Note: the PDK is modified. The flow below ran on IHP SG13G2 with a modified .lib file, in which the cells' delays, pin capacitances and power were randomly rescaled. The results are therefore not those of the original IHP SG13G2. The other PDK files (.lef, .gds, wire RC) are unchanged.

File: src/rtl/dec_stage.sv
// Decode stage: 32x32 register file, immediate extension and registered operand capture.
// Define DEC_STAGE_BYPASS_EN to forward same-edge writeback data into captured operands.
module dec_stage (
    input  logic        Clk,
    input  logic        Reset,
    input  logic [31:0] Instr,
    input  logic        Instr_valid,
    input  logic        Stall,
    input  logic        Flush,
    input  logic        RF_WrEn,
    input  logic [4:0]  RF_WrAddr,
    input  logic        RF_WrData_sel,
    input  logic [31:0] ALU_out,
    input  logic [31:0] MEM_out,
    input  logic        RF_B_sel,
    input  logic [1:0]  ImmExt,
    output logic [31:0] RF_A,
    output logic [31:0] RF_B,
    output logic [31:0] Immed,
    output logic [5:0]  Opcode,
    output logic [4:0]  Rd,
    output logic        Dec_valid
);
    logic [31:0] regs [32];
    logic [31:0] wr_data, rd_a, rd_b, imm_ext;
    logic [4:0]  addr_a, addr_b;
    logic [15:0] imm16;

    assign wr_data = RF_WrData_sel ? MEM_out : ALU_out;
    assign addr_a  = Instr[25:21];
    assign addr_b  = RF_B_sel ? Instr[20:16] : Instr[15:11];
    assign imm16   = Instr[15:0];

    // r0 is never written, but reads are forced to zero so the bypass path cannot leak into it.
    always_comb begin
        rd_a = (addr_a == 5'd0) ? 32'd0 : regs[addr_a];
        rd_b = (addr_b == 5'd0) ? 32'd0 : regs[addr_b];
`ifdef DEC_STAGE_BYPASS_EN
        if (RF_WrEn && RF_WrAddr != 5'd0 && RF_WrAddr == addr_a) rd_a = wr_data;
        if (RF_WrEn && RF_WrAddr != 5'd0 && RF_WrAddr == addr_b) rd_b = wr_data;
`endif
    end

    always_comb begin
        case (ImmExt)
            2'b00:   imm_ext = {16'h0000, imm16};
            2'b01:   imm_ext = {{16{imm16[15]}}, imm16};
            2'b10:   imm_ext = {{14{imm16[15]}}, imm16, 2'b00};
            default: imm_ext = {imm16, 16'h0000};
        endcase
    end

    always_ff @(posedge Clk) begin
        if (!Reset) begin
            for (int i = 0; i < 32; i++) regs[i] <= 32'd0;
        end else if (RF_WrEn && RF_WrAddr != 5'd0) begin
            regs[RF_WrAddr] <= wr_data;
        end
    end

    // Flush loads the operands like a normal capture but marks them dead, overriding Stall.
    always_ff @(posedge Clk) begin
        if (!Reset) begin
            RF_A      <= 32'd0;
            RF_B      <= 32'd0;
            Immed     <= 32'd0;
            Opcode    <= 6'd0;
            Rd        <= 5'd0;
            Dec_valid <= 1'b0;
        end else if (Flush || !Stall) begin
            RF_A      <= rd_a;
            RF_B      <= rd_b;
            Immed     <= imm_ext;
            Opcode    <= Instr[31:26];
            Rd        <= Instr[20:16];
            Dec_valid <= Instr_valid && !Flush;
        end
    end
endmodule
File: config.mk
export PLATFORM = ihp-sg13g2
export DESIGN_NAME = dec_stage
export DESIGN_NICKNAME = d
export VERILOG_FILES = /design/src/rtl/dec_stage.sv
export SDC_FILE = /design/constraint.sdc
export NUM_CORES = 2
export LEC_CHECK = 0
export ABC_AREA = 1
export BUFFER_PORTS_ARGS = -buffer_cell sg13g2_buf_2
export CORE_AREA = 18 18 575 578
export CTS_CLUSTER_DIAMETER = 150
export DETAILED_ROUTE_END_ITERATION = 7
export DIE_AREA = 0 0 593 596
export LIB_FILES = /design/modified/sg13g2_stdcell_typ_1p20V_25C.lib
export PLACE_DENSITY_LB_ADDON = 0.08
export SLEW_MARGIN = 10
export SYNTH_ARGS = -nofsm -noshare
export SYNTH_HDL_FRONTEND = slang
export SYNTH_SLANG_ARGS = --single-unit
File: constraint.sdc
create_clock -name Clk -period 2.1 [get_ports Clk]
set_clock_uncertainty 0.15 [all_clocks]
set_input_delay 0.105 -clock Clk [delete_from_list [all_inputs] [get_ports Clk]]
set_output_delay 0.105 -clock Clk [all_outputs]
set_load 0.005 [all_outputs]
File: ihp-sg13g2_excerpts/config.mk
# From ihp-sg13g2/config.mk (excerpt)
# A value set with ?= is a default, which the design's own settings replace.
export DONT_USE_CELLS += \
sg13g2_lgcp_1 \
sg13g2_sighold \
sg13g2_slgcp_1 \
sg13g2_dfrbp_2
export IO_PLACER_V ?= Metal2
export IO_PLACER_H ?= Metal3
export CORE_MARGIN ?= 17.5
export PLACE_DENSITY ?= 0.65
export MIN_ROUTING_LAYER    ?= Metal2
export MAX_ROUTING_LAYER    ?= Metal5
File: ihp-sg13g2_excerpts/tech.lef
# From ihp-sg13g2/lef/sg13g2_tech.lef (excerpt)
LAYER Metal1
  TYPE ROUTING ;
  DIRECTION HORIZONTAL ;
  PITCH 0.42 ;
  WIDTH 0.16 ;
END Metal1
LAYER Metal2
  TYPE ROUTING ;
  DIRECTION VERTICAL ;
  PITCH 0.48 ;
  WIDTH 0.20 ;
END Metal2
LAYER Metal3
  TYPE ROUTING ;
  DIRECTION HORIZONTAL ;
  PITCH 0.42 ;
  WIDTH 0.20 ;
END Metal3
LAYER Metal4
  TYPE ROUTING ;
  DIRECTION VERTICAL ;
  PITCH 0.48 ;
  WIDTH 0.20 ;
END Metal4
LAYER Metal5
  TYPE ROUTING ;
  DIRECTION HORIZONTAL ;
  PITCH 0.42 ;
  WIDTH 0.20 ;
END Metal5
# From ihp-sg13g2/lef/sg13g2_stdcell.lef (excerpt)
SITE CoreSite
  CLASS CORE ;
  SIZE 0.48 BY 3.78 ;
END CoreSite
File: ihp-sg13g2_excerpts/setRC.tcl
# From ihp-sg13g2/setRC.tcl (excerpt)
# kohm/um and pF/um, for estimates until the routed wires are extracted.
set_layer_rc -layer Metal2 -resistance 2.53519E-03 -capacitance 1.69121E-04
set_layer_rc -layer Metal3 -resistance 1.54329E-03 -capacitance 1.82832E-04
set_layer_rc -layer Metal4 -resistance 6.31424E-04 -capacitance 1.66454E-04
set_layer_rc -layer Metal5 -resistance 6.84051E-04 -capacitance 8.57431E-05
set_wire_rc -signal -resistance 2.07259E-03 -capacitance 1.73072E-04
set_wire_rc -clock -resistance 2.48603E-03 -capacitance 1.44812E-04
File: ihp-sg13g2_excerpts/modified/cells.lib
/* Modified .lib (not the original IHP SG13G2 values) */
/* Excerpt of the modified library that the flow read. It holds, for a selection of cell families,
   the type with the most total area after synthesis. It also covers part of the worst setup path
   after layout. Some of that path's arcs have their delay table, with only the index points near
   the path's slews and loads. Further tables are examples, with their first few index points only.
   Everything else is left out. */
/* /design/modified/sg13g2_stdcell_typ_1p20V_25C.lib (modified) */
library (sg13g2_stdcell_typ_1p20V_25C) {
  delay_model : table_lookup;
  capacitive_load_unit (1,pf);
  leakage_power_unit : "1pW";
  time_unit : "1ns";
  voltage_unit : "1V";
  input_threshold_pct_fall : 50;
  input_threshold_pct_rise : 50;
  nom_voltage : 1.2;
  output_threshold_pct_fall : 50;
  output_threshold_pct_rise : 50;
  slew_lower_threshold_pct_fall : 20;
  slew_lower_threshold_pct_rise : 20;
  slew_upper_threshold_pct_fall : 80;
  slew_upper_threshold_pct_rise : 80;
  power_lut_template (POWER_7x7ds1) {
    variable_1 : input_transition_time;
    variable_2 : total_output_net_capacitance;
  }
  lu_table_template (TIMING_DELAY_7x7ds1) {
    variable_1 : input_net_transition;
    variable_2 : total_output_net_capacitance;
  }
  power_lut_template (passive_POWER_7x1ds1) {
    variable_1 : input_transition_time;
  }
  cell (sg13g2_a21oi_1) {
    area : 9.072;
    cell_leakage_power : 121.346;
    pin (Y) {
      direction : "output";
      function : "!((A1*A2)+B1)";
      timing () {
        related_pin : "A2";
        timing_sense : negative_unate;
        timing_type : combinational;
        cell_rise (TIMING_DELAY_7x7ds1) {
          index_1 ("0.0186, 0.0966");
          index_2 ("0.001, 0.0234");
          values ( \
            "0.0478026, 0.162212", \
            "0.0723183, 0.191084" \
          );
        }
      }
    }
    pin (A1) {
      direction : "input";
      capacitance : 0.00310434;
    }
    pin (A2) {
      direction : "input";
      capacitance : 0.00314097;
    }
    pin (B1) {
      direction : "input";
      capacitance : 0.00296464;
    }
  }
  cell (sg13g2_and2_1) {
    area : 9.072;
    cell_leakage_power : 196.782;
    pin (X) {
      direction : "output";
      function : "(A*B)";
      timing () {
        related_pin : "A";
        timing_sense : positive_unate;
        timing_type : combinational;
        cell_rise (TIMING_DELAY_7x7ds1) {
          index_1 ("0.0186, 0.0966, 0.174");
          index_2 ("0.001, 0.0234");
          values ( \
            "0.0596677, 0.121574", \
            "0.0886385, 0.151421", \
            "0.10765, 0.171176" \
          );
        }
      }
    }
    pin (A) {
      direction : "input";
      capacitance : 0.00203405;
    }
    pin (B) {
      direction : "input";
      capacitance : 0.0020289;
    }
  }
  cell (sg13g2_buf_2) {
    area : 9.072;
    pin (X) {
      direction : "output";
      function : "A";
      timing () {
        related_pin : "A";
        timing_sense : positive_unate;
        timing_type : combinational;
        cell_rise (TIMING_DELAY_7x7ds1) {
          index_1 ("0.0186, 0.0966, 0.174");
          index_2 ("0.001, 0.0468");
          values ( \
            "0.0768136, 0.172897", \
            "0.128107, 0.225671", \
            "0.161294, 0.260888" \
          );
        }
      }
    }
    pin (A) {
      direction : "input";
      capacitance : 0.00225256;
    }
  }
  cell (sg13g2_buf_4) {
    area : 14.5152;
    cell_leakage_power : 556.634;
    pin (X) {
      direction : "output";
      function : "A";
    }
    pin (A) {
      direction : "input";
      capacitance : 0.00318385;
    }
  }
  cell (sg13g2_dfrbpq_1) {
    area : 48.9888;
    cell_leakage_power : 607.514;
    pin (Q) {
      direction : "output";
      function : "IQ";
      timing () {
        related_pin : "CLK";
        timing_sense : non_unate;
        timing_type : rising_edge;
        cell_rise (TIMING_DELAY_7x7ds1) {
          index_1 ("0.0186, 0.0966, 0.174");
          index_2 ("0.001, 0.0234, 0.039");
          values ( \
            "0.239157, 0.338981, 0.405254", \
            "0.296641, 0.397344, 0.463795", \
            "0.335915, 0.436433, 0.502867" \
          );
        }
      }
    }
    pin (CLK) {
      direction : "input";
      capacitance : 0.00318513;
      internal_power () {
        rise_power (passive_POWER_7x1ds1) {
          index_1 ("0.0186, 0.0966");
          values ( \
            "0.00806416, 0.00778216" \
          );
        }
      }
    }
    pin (D) {
      direction : "input";
      capacitance : 0.00163256;
    }
    pin (RESET_B) {
      direction : "input";
      capacitance : 0.00584966;
    }
    ff (IQ,IQN) {
      clear : "RESET_B'";
      clocked_on : "CLK";
      next_state : "D";
    }
  }
  cell (sg13g2_dlygate4sd3_1) {
    area : 16.3296;
    pin (X) {
      direction : "output";
      function : "A";
      timing () {
        related_pin : "A";
        timing_sense : positive_unate;
        timing_type : combinational;
        cell_rise (TIMING_DELAY_7x7ds1) {
          index_1 ("0.0186, 0.0966");
          index_2 ("0.001, 0.0234, 0.039");
          values ( \
            "0.47272, 0.579448, 0.640883", \
            "0.528367, 0.635147, 0.696471" \
          );
        }
        cell_fall (TIMING_DELAY_7x7ds1) {
          index_1 ("0.0186, 0.0966");
          index_2 ("0.001, 0.0234, 0.039");
          values ( \
            "0.491734, 0.598761, 0.652841", \
            "0.550843, 0.657837, 0.711208" \
          );
        }
      }
    }
    pin (A) {
      direction : "input";
      capacitance : 0.00129151;
    }
  }
  cell (sg13g2_inv_1) {
    area : 5.4432;
    cell_leakage_power : 92.6147;
    pin (Y) {
      direction : "output";
      function : "!(A)";
      timing () {
        related_pin : "A";
        timing_sense : negative_unate;
        timing_type : combinational;
        cell_rise (TIMING_DELAY_7x7ds1) {
          index_1 ("0.0186, 0.0966");
          index_2 ("0.001, 0.0234");
          values ( \
            "0.0215929, 0.0891417", \
            "0.0418251, 0.133748" \
          );
        }
      }
    }
    pin (A) {
      direction : "input";
      capacitance : 0.00278143;
    }
  }
  cell (sg13g2_mux2_1) {
    area : 18.144;
    cell_leakage_power : 310.387;
    pin (X) {
      direction : "output";
      function : "(!S*A0)+(S*A1)";
      timing () {
        related_pin : "A0";
        timing_sense : positive_unate;
        timing_type : combinational;
        cell_rise (TIMING_DELAY_7x7ds1) {
          index_1 ("0.0186, 0.0966");
          index_2 ("0.001, 0.0234");
          values ( \
            "0.0909821, 0.172309", \
            "0.13188, 0.213591" \
          );
        }
      }
    }
    pin (A0) {
      direction : "input";
      capacitance : 0.00297519;
    }
    pin (A1) {
      direction : "input";
      capacitance : 0.00308653;
    }
    pin (S) {
      direction : "input";
      capacitance : 0.00540383;
    }
  }
  cell (sg13g2_nand2_1) {
    area : 7.2576;
    cell_leakage_power : 80.4331;
    pin (Y) {
      direction : "output";
      function : "!(A*B)";
      timing () {
        related_pin : "B";
        timing_sense : negative_unate;
        timing_type : combinational;
        cell_fall (TIMING_DELAY_7x7ds1) {
          index_1 ("0.0186, 0.0966, 0.174");
          index_2 ("0.001, 0.0234, 0.039");
          values ( \
            "0.0399694, 0.14612, 0.218719", \
            "0.0680516, 0.188168, 0.261662", \
            "0.0843272, 0.223849, 0.300962" \
          );
        }
      }
      internal_power () {
        related_pin : "B";
        rise_power (POWER_7x7ds1) {
          index_1 ("0.0186, 0.0966, 0.174");
          index_2 ("0.001, 0.0234");
          values ( \
            "0.00172634, 0.00185691", \
            "0.00159133, 0.00173643", \
            "0.00169429, 0.00168186" \
          );
        }
      }
    }
    pin (A) {
      direction : "input";
      capacitance : 0.00251076;
    }
    pin (B) {
      direction : "input";
      capacitance : 0.00259096;
    }
  }
  cell (sg13g2_nor2_1) {
    area : 7.2576;
    cell_leakage_power : 156.725;
    pin (Y) {
      direction : "output";
      function : "!(A+B)";
      timing () {
        related_pin : "A";
        timing_sense : negative_unate;
        timing_type : combinational;
        cell_rise (TIMING_DELAY_7x7ds1) {
          index_1 ("0.0186, 0.0966, 0.174");
          index_2 ("0.001, 0.0234, 0.039");
          values ( \
            "0.0465622, 0.191938, 0.291593", \
            "0.0728278, 0.226484, 0.326474", \
            "0.0870995, 0.256628, 0.357893" \
          );
        }
      }
    }
    pin (A) {
      direction : "input";
      capacitance : 0.003588;
    }
    pin (B) {
      direction : "input";
      capacitance : 0.00344449;
    }
  }
  cell (sg13g2_o21ai_1) {
    area : 9.072;
    cell_leakage_power : 162.099;
    pin (Y) {
      direction : "output";
      function : "!((A1+A2)*B1)";
      timing () {
        related_pin : "A1";
        timing_sense : negative_unate;
        timing_type : combinational;
        cell_rise (TIMING_DELAY_7x7ds1) {
          index_1 ("0.0186, 0.0966, 0.174");
          index_2 ("0.001, 0.0234, 0.039");
          values ( \
            "0.0594889, 0.199028, 0.294576", \
            "0.08486, 0.227868, 0.323668", \
            "0.101357, 0.252551, 0.348701" \
          );
        }
      }
      internal_power () {
        related_pin : "B1";
        rise_power (POWER_7x7ds1) {
          index_1 ("0.0186, 0.0966, 0.174");
          index_2 ("0.001, 0.0234");
          values ( \
            "0.00146722, 0.00191215", \
            "0.00133435, 0.00170767", \
            "0.00146281, 0.00158234" \
          );
        }
      }
    }
    pin (A1) {
      direction : "input";
      capacitance : 0.00266352;
    }
    pin (A2) {
      direction : "input";
      capacitance : 0.00263907;
    }
    pin (B1) {
      direction : "input";
      capacitance : 0.00253561;
    }
  }
  cell (sg13g2_tiehi) {
    area : 7.2576;
    cell_leakage_power : 85.9378;
    pin (L_HI) {
      direction : "output";
      function : "1";
    }
  }
}
(results with the modified .lib)
Yosys cells after proc, flatten, opt, wreduce, memory -nomap -nowiden
Memories as Yosys holds them, arrays and structs flattened.
Cells that the tools add are included.
{"block": "word_totals", "reg_bits": 108, "word_cells": 31, "mem_bits_rw": 1024, "romBits": 0, "inputBits": 111, "mem_count": 1, "out_inout_bits": 108, "latchBits": 0}
{"name": "regs", "depth": 32, "word_bits": 32, "rd": 2, "rd_clocked_by_memory_dff": 0, "wr": 32, "line": "24", "source": "logic [31:0] regs [32];"}
{"block": "op_classes", "addsub": 0, "n_eq_ne": 2, "mux": 12, "div": 0, "bitwise_logic": 0, "n_mul": 0, "n_lt_le_gt_ge": 0, "reduce_logical": 10, "n_shift": 0}
{"cell": "32-bit two-way mux", "count": 4}
{"cell": "32-bit case mux with 3 select lines", "count": 1}
{"cell": "32-bit OR reduction", "count": 1}
{"cell": "5-bit zero test", "count": 2}
{"cell": "5-bit two-way mux", "count": 2}
{"cell": "1-bit two-way mux", "count": 5}
{"cell": "5-bit nonzero test", "count": 1}
{"cell": "2-bit by 1-bit == test with 1-bit output (second input constant)", "count": 1}
{"cell": "2-bit == test (second input constant)", "count": 1}
{"cell": "1-bit logical AND", "count": 2}
{"cell": "1-bit zero test", "count": 2}
{"cell": "2-bit zero test", "count": 1}
{"cell": "1-bit logical OR", "count": 1}

Depth between registers and ports, before layout
{"block": "depth", "ltp_word": 7, "mapped_depth": 16, "mapped_depth_nobuf": 11}

Worst setup path after synthesis
OpenSTA, ideal clock, no wires.
{"block": "synth_path", "path_kind": "input-to-reg", "startpoint": "in RF_B_sel", "endpoint": "reg RF_B[27]", "cell_stages": 13, "n_path_buf": 5, "required_ps": 1755, "setup_slack_ps": 481, "t_arrival_ps": 1274, "setup_ps": 195, "cell_sequence": "buf_8 nand2_1 buf_8 nand2_2 buf_8 nor2_2 nand2_1 o21ai_1 buf_8 buf_16 a21oi_1 o21ai_1 a21oi_1"}
{"block": "synth_via", "elab_chain_len": 3, "word_cells_on_any_way": 4, "classes_between": "mux: 2; reduce/logical: 1; memory: 1"}
{"item": "start, declared", "line": "15", "source": "input logic RF_B_sel,"}
{"item": "5-bit two-way mux *", "line": "31", "source": "assign addr_b = RF_B_sel ? Instr[20:16] : Instr[15:11];"}
{"item": "memory read 32 x 32 bit or 5-bit zero test (tied branches)"}
{"item": "32-bit two-way mux *", "line": "37", "source": "rd_b = (addr_b == 5'd0) ? 32'd0 : regs[addr_b];"}
{"item": "end signal, assigned", "line": "72", "source": "RF_B <= rd_b;"}
{"item": "end, declared", "line": "18", "source": "output logic [31:0] RF_B,"}
Mark *: on every way between the ends. The rest lies on a longest branch, timed or not.
A chain may end at the register's enable or synchronous reset.

Final worst setup path
{"block": "layout_path", "startpoint": "in Instr[2]", "endpoint": "reg Immed[4]"}
{"block": "layout_via", "elab_chain_len": 1}
{"item": "start, declared", "line": "6", "source": "input logic [31:0] Instr,"}
{"item": "32-bit case mux with 3 select lines", "line": "45", "source": "case (ImmExt)"}
{"item": "end signal, assigned", "line": "73", "source": "Immed <= imm_ext;"}
{"item": "end, declared", "line": "19", "source": "output logic [31:0] Immed,"}
Every way passes these cells.

Use of the excerpt's cells after synthesis
{"cell_type": "dfrbpq_1", "count": 1100, "total_area_um2": 53887.7}
{"cell_type": "o21ai_1", "count": 2128, "total_area_um2": 19305.2}
{"cell_type": "nand2_1", "count": 1650, "total_area_um2": 11975.0}
{"cell_type": "a21oi_1", "count": 1203, "total_area_um2": 10913.6}
{"cell_type": "inv_1", "count": 1045, "total_area_um2": 5688.1}
{"cell_type": "buf_4", "count": 245, "total_area_um2": 3556.2}
{"cell_type": "buf_2", "count": 329, "total_area_um2": 2984.7}
{"cell_type": "nor2_1", "count": 139, "total_area_um2": 1008.8}
{"cell_type": "mux2_1", "count": 32, "total_area_um2": 580.6}
{"cell_type": "and2_1", "count": 25, "total_area_um2": 226.8}
{"cell_type": "tiehi", "count": 1, "total_area_um2": 7.3}
{"cell_type": "types not in the excerpt (20)", "count": 585, "total_area_um2": 7239.2}
{"cell_type": "total", "count": 8482, "total_area_um2": 117373.3}

Cell delays on the worst setup path of the routed design
Loads are pin plus wire capacitance. Wire resistance can move a delay away from a plain table lookup.
{"block": "layout_path_start", "path_kind": "input-to-reg", "port_arrival_ns": 0.1050}
{"cell_type": "dlygate4sd3_1", "pins": "A to X", "edge_in_out": "rise to rise", "wire_delay_in_ns": 0.0000, "input_slew_ns": 0.0001, "fanout": 1, "load_pF": 0.0071, "arc_delay_ns": 0.4885}
{"cell_type": "buf_2", "pins": "A to X", "edge_in_out": "rise to rise", "wire_delay_in_ns": 0.0001, "input_slew_ns": 0.0669, "fanout": 2, "load_pF": 0.0094, "arc_delay_ns": 0.1263}
{"cell_type": "dlygate4sd3_1", "pins": "A to X", "edge_in_out": "rise to rise", "wire_delay_in_ns": 0.0001, "input_slew_ns": 0.0440, "fanout": 2, "load_pF": 0.0114, "arc_delay_ns": 0.5402}
{"cell_type": "nand2_1", "pins": "B to Y", "edge_in_out": "rise to fall", "wire_delay_in_ns": 0.0001, "input_slew_ns": 0.0891, "fanout": 1, "load_pF": 0.0044, "arc_delay_ns": 0.0836}
{"cell_type": "dlygate4sd3_1", "pins": "A to X", "edge_in_out": "fall to fall", "wire_delay_in_ns": 0.0000, "input_slew_ns": 0.0715, "fanout": 1, "load_pF": 0.0058, "arc_delay_ns": 0.5548}
{"cell_type": "a21oi_1", "pins": "A2 to Y", "edge_in_out": "fall to rise", "wire_delay_in_ns": 0.0001, "input_slew_ns": 0.0611, "fanout": 1, "load_pF": 0.0023, "arc_delay_ns": 0.0679}
{"cell_type": "dlygate4sd3_1", "pins": "A to X", "edge_in_out": "rise to rise", "wire_delay_in_ns": 0.0000, "input_slew_ns": 0.0451, "fanout": 1, "load_pF": 0.0025, "arc_delay_ns": 0.4988}
{"block": "layout_path_end", "t_arrival_ns": 2.4655, "required_ns": 2.3648, "setup_slack_ns": -0.1008}

(results with the modified .lib)
==> impl_metrics.tcl <==
set metrics [dict create \
    cts_sinks 1100 \
    synth-main-ff-cell "dfrbpq_1" \
    worstPathRequired_ps 2360 \
    crit_arrival_ps 2470 \
    clk_pin_slew_ps 40 \
    nNetsFinal 11100 \
    antenna_found_initial 11 \
    hold_viol_final 0 \
    end_kind "register" \
    final-seq-area_sq_um 53900 \
    rows 147 \
    path_buf_inv 5 \
    viasPerCell 6.20 \
    ys_warn_count 1 \
    ant_nets 0 \
    firstDrtPassIters 5 \
    drt_iter0_drc 5259 \
    h-tree-depth 5 \
    worstMarginPinSlew_ps 674 \
    status "finished with violations" \
    hold_path.class "in2reg" \
    cp-start-kind "primary input" \
    cpPeakStageDelay_ps 550 \
    drc 0 \
    wl_metal4_um 30800 \
    place_congestion 0.536 \
    core-area_sq_um 309000 \
    crit_chain "dlygate4sd3_1 -> buf_2 -> dlygate4sd3_1 -> nand2_1 -> dlygate4sd3_1 -> a21oi_1 -> dlygate4sd3_1" \
    power_leakage_nw 16200 \
    grt_max_degree 17 \
    tap_cells 0 \
    slew_headroom 0.731 \
    failed_checks "max-fanout violations, negative setup slack" \
    synth_top_area_frac 0.459 \
    synthesis.area_sq_um 117000 \
    drv_fanout 3 \
    fp.dieW_um 593 \
    wire_per_inst_um 39.5 \
    area_delta_synth_final_pct 20.9 \
    setup_viol 27 \
    max_cap_viol_count 0 \
    synth_top_cells_by_area "dfrbpq_1, o21ai_1, nand2_1" \
    dp_hpwl_um 339000 \
    pwr_density_cell_nw_per_um2 319 \
    dr_total_vias 68000 \
    cts_buffers 187 \
    metal3_length_um 207000 \
    worstSetupPathType "in2reg" \
    path_delay_family "buffers and inverters" \
    cp_max_fo 2 \
    multi_input_area_sq_um 47100 \
    timing.final.crit_period_ps 2200 \
    tns_ps -1020 \
    start_util 0.380 \
    grt_pass1_vias 64600 \
    r2r_slack_ps 210 \
    synth-seq-area-share 0.459 \
    routed_wl_um 434000 \
    syn_avg_cell_area_sq_um 13.8 \
    grt_pass1_wl_um 588000 \
    timing.fmax_mhz 454 \
    root_buffer "buf_16" \
    track_usage 0.153 \
    cpMaxStageDelayCell "dlygate4sd3_1" \
    total_power_mw 45.3 \
    layout-drive-gt1-share 0.113 \
    fin_ws_ps -101 \
    synth_seq_cells 1100 \
    nFillCells 19200 \
    pin_count 219 \
    port_buffers 218 \
    grt_overflow 0 \
    syn_inst 8482 \
    synth_cell_types 31 \
    clock_latency_ps 620 \
    drv_slew 0 \
    synth_area_leader_cell "dfrbpq_1" \
    synthTopCellsByCount "o21ai_1, nand2_1, a21oi_1, dfrbpq_1, inv_1" \
    die-area_sq_um 353000 \
    fp.dieH_um 596 \
    max-vdd-ir-drop_v 0.0131 \
    cts.path.max_buffers 4 \
    yosysMostFrequentCell "o21ai_1" \
    critPathMostFrequentCell "dlygate4sd3_1" \
    cts_tree "done" \
    wl_metal2_um 195000 \
    post-route-period-util 1.05 \
]
==> flip-flops by register name, summed over array words and instances, names as in the netlist <==
register,flops
regs,992
Dec_valid,1
RF_A,32
Rd,5
Opcode,6
Immed,32
RF_B,32
==> through the flow <==
stage               utilization  hold slack, ps  instance area (sq um)  cells  setup WS [ps]
floorplan                     -            41.0                 125000   9581            481
finish                    0.459            82.9                 142000  11000           -101
detailed placement        0.421             147                 130000  10600          -1100
global route              0.459            4.10                 142000  11000          -1.86
global placement          0.421             146                 130000  10600          -1150
CTS                       0.459           0.973                 142000  11000           14.7
==> final timing paths <==
kind,startpoint,endpoint,cells past startpoint
worst max-delay path,Instr[2],Immed[4],7
worst min-delay path,Instr[24],RF_A[18],6
worst max register to register,regs[30][25],RF_A[25],10
worst min register to register,Rd[4],Rd[4],2
==> logic make-up (layout without fill, tap and decap cells) <==
kind of cell / after synthesis / after routing / share of synthesized area
AO/OA/AOI/OAI: 3394 / 3394 / 0.263
other: 1 / 1106 / 0.0000618
flip-flops: 1100 / 1100 / 0.459
AND/OR/NAND/NOR: 2054 / 2054 / 0.132
buffers and inverters: 1901 / 3294 / 0.140
multiplexers: 32 / 32 / 0.00495
==> tightest hold or removal path: stages <==
cell,delay (ps)
buf_2,110
buf_2,250
o21ai_1,80
nand4_1,110
nand3_1,70
a21oi_1,50
==> cell usage in the layout (no fill, tap or decap) <==
cell type	netlist	final
o21ai_1	2128	2128
nand2_1	1650	1647
a21oi_1	1203	1203
dfrbpq_1	1100	1100
tiehi	1	1100
inv_1	1045	1044
buf_2	329	958
buf_1	131	887
buf_16	10	198
nand3_1	158	158
dlygate4sd3_1	0	157
nor2_1	139	138
a22oi_1	55	55
mux2_1	32	32
inv_2	30	31
nor2b_1	26	26
and2_1	25	25
nand2_2	15	18
nand4_1	18	18
buf_4	245	9
nor3_2	7	7
antennanp	0	6
a21o_1	6	6
buf_8	108	6
and3_1	5	5
nand3b_1	3	3
nor2_2	2	3
inv_4	3	3
nand2b_1	3	3
a21oi_2	2	2
nor4_2	1	1
nor3_1	1	1
nor4_1	1	1
dlygate4sd2_1	0	1
==> final cells by class <==
class	instances	area share
flip-flops and latches	1100	0.380
multi-input cells	5480	0.332
repair buffers	2018	0.127
clock buffers	198	0.0633
tie cells	1100	0.0563
inverters	1078	0.0419
diodes	6	0.000230
==> where the power goes <==
group          switching (mW)  internal [mW]
combinational            3.74           1.43
clock                    7.36           11.6
sequential              0.166           20.9
total                    11.3           34.0
==> per-layer routing <==
layer   vias to the layer above  GRT usage  part of all wire
Metal2                    32300      0.344              0.45
Metal4                       89     0.0116             0.071
Metal5                        -   0.000228            0.0023
Metal1                    32500          -                 -
Metal3                     3131      0.265              0.48
==> repair_timing <==
item / CTS / global route
hold buffers: 161 / 0
resized for setup: 11 / 37
pin swaps: 3 / 3
setup buffers: 3 / 0
hold endpoints to repair: 181 / 0
setup endpoints to repair: 18 / 53
cloned: 0 / 0
Note: power is estimated with default switching activity, not from simulation.
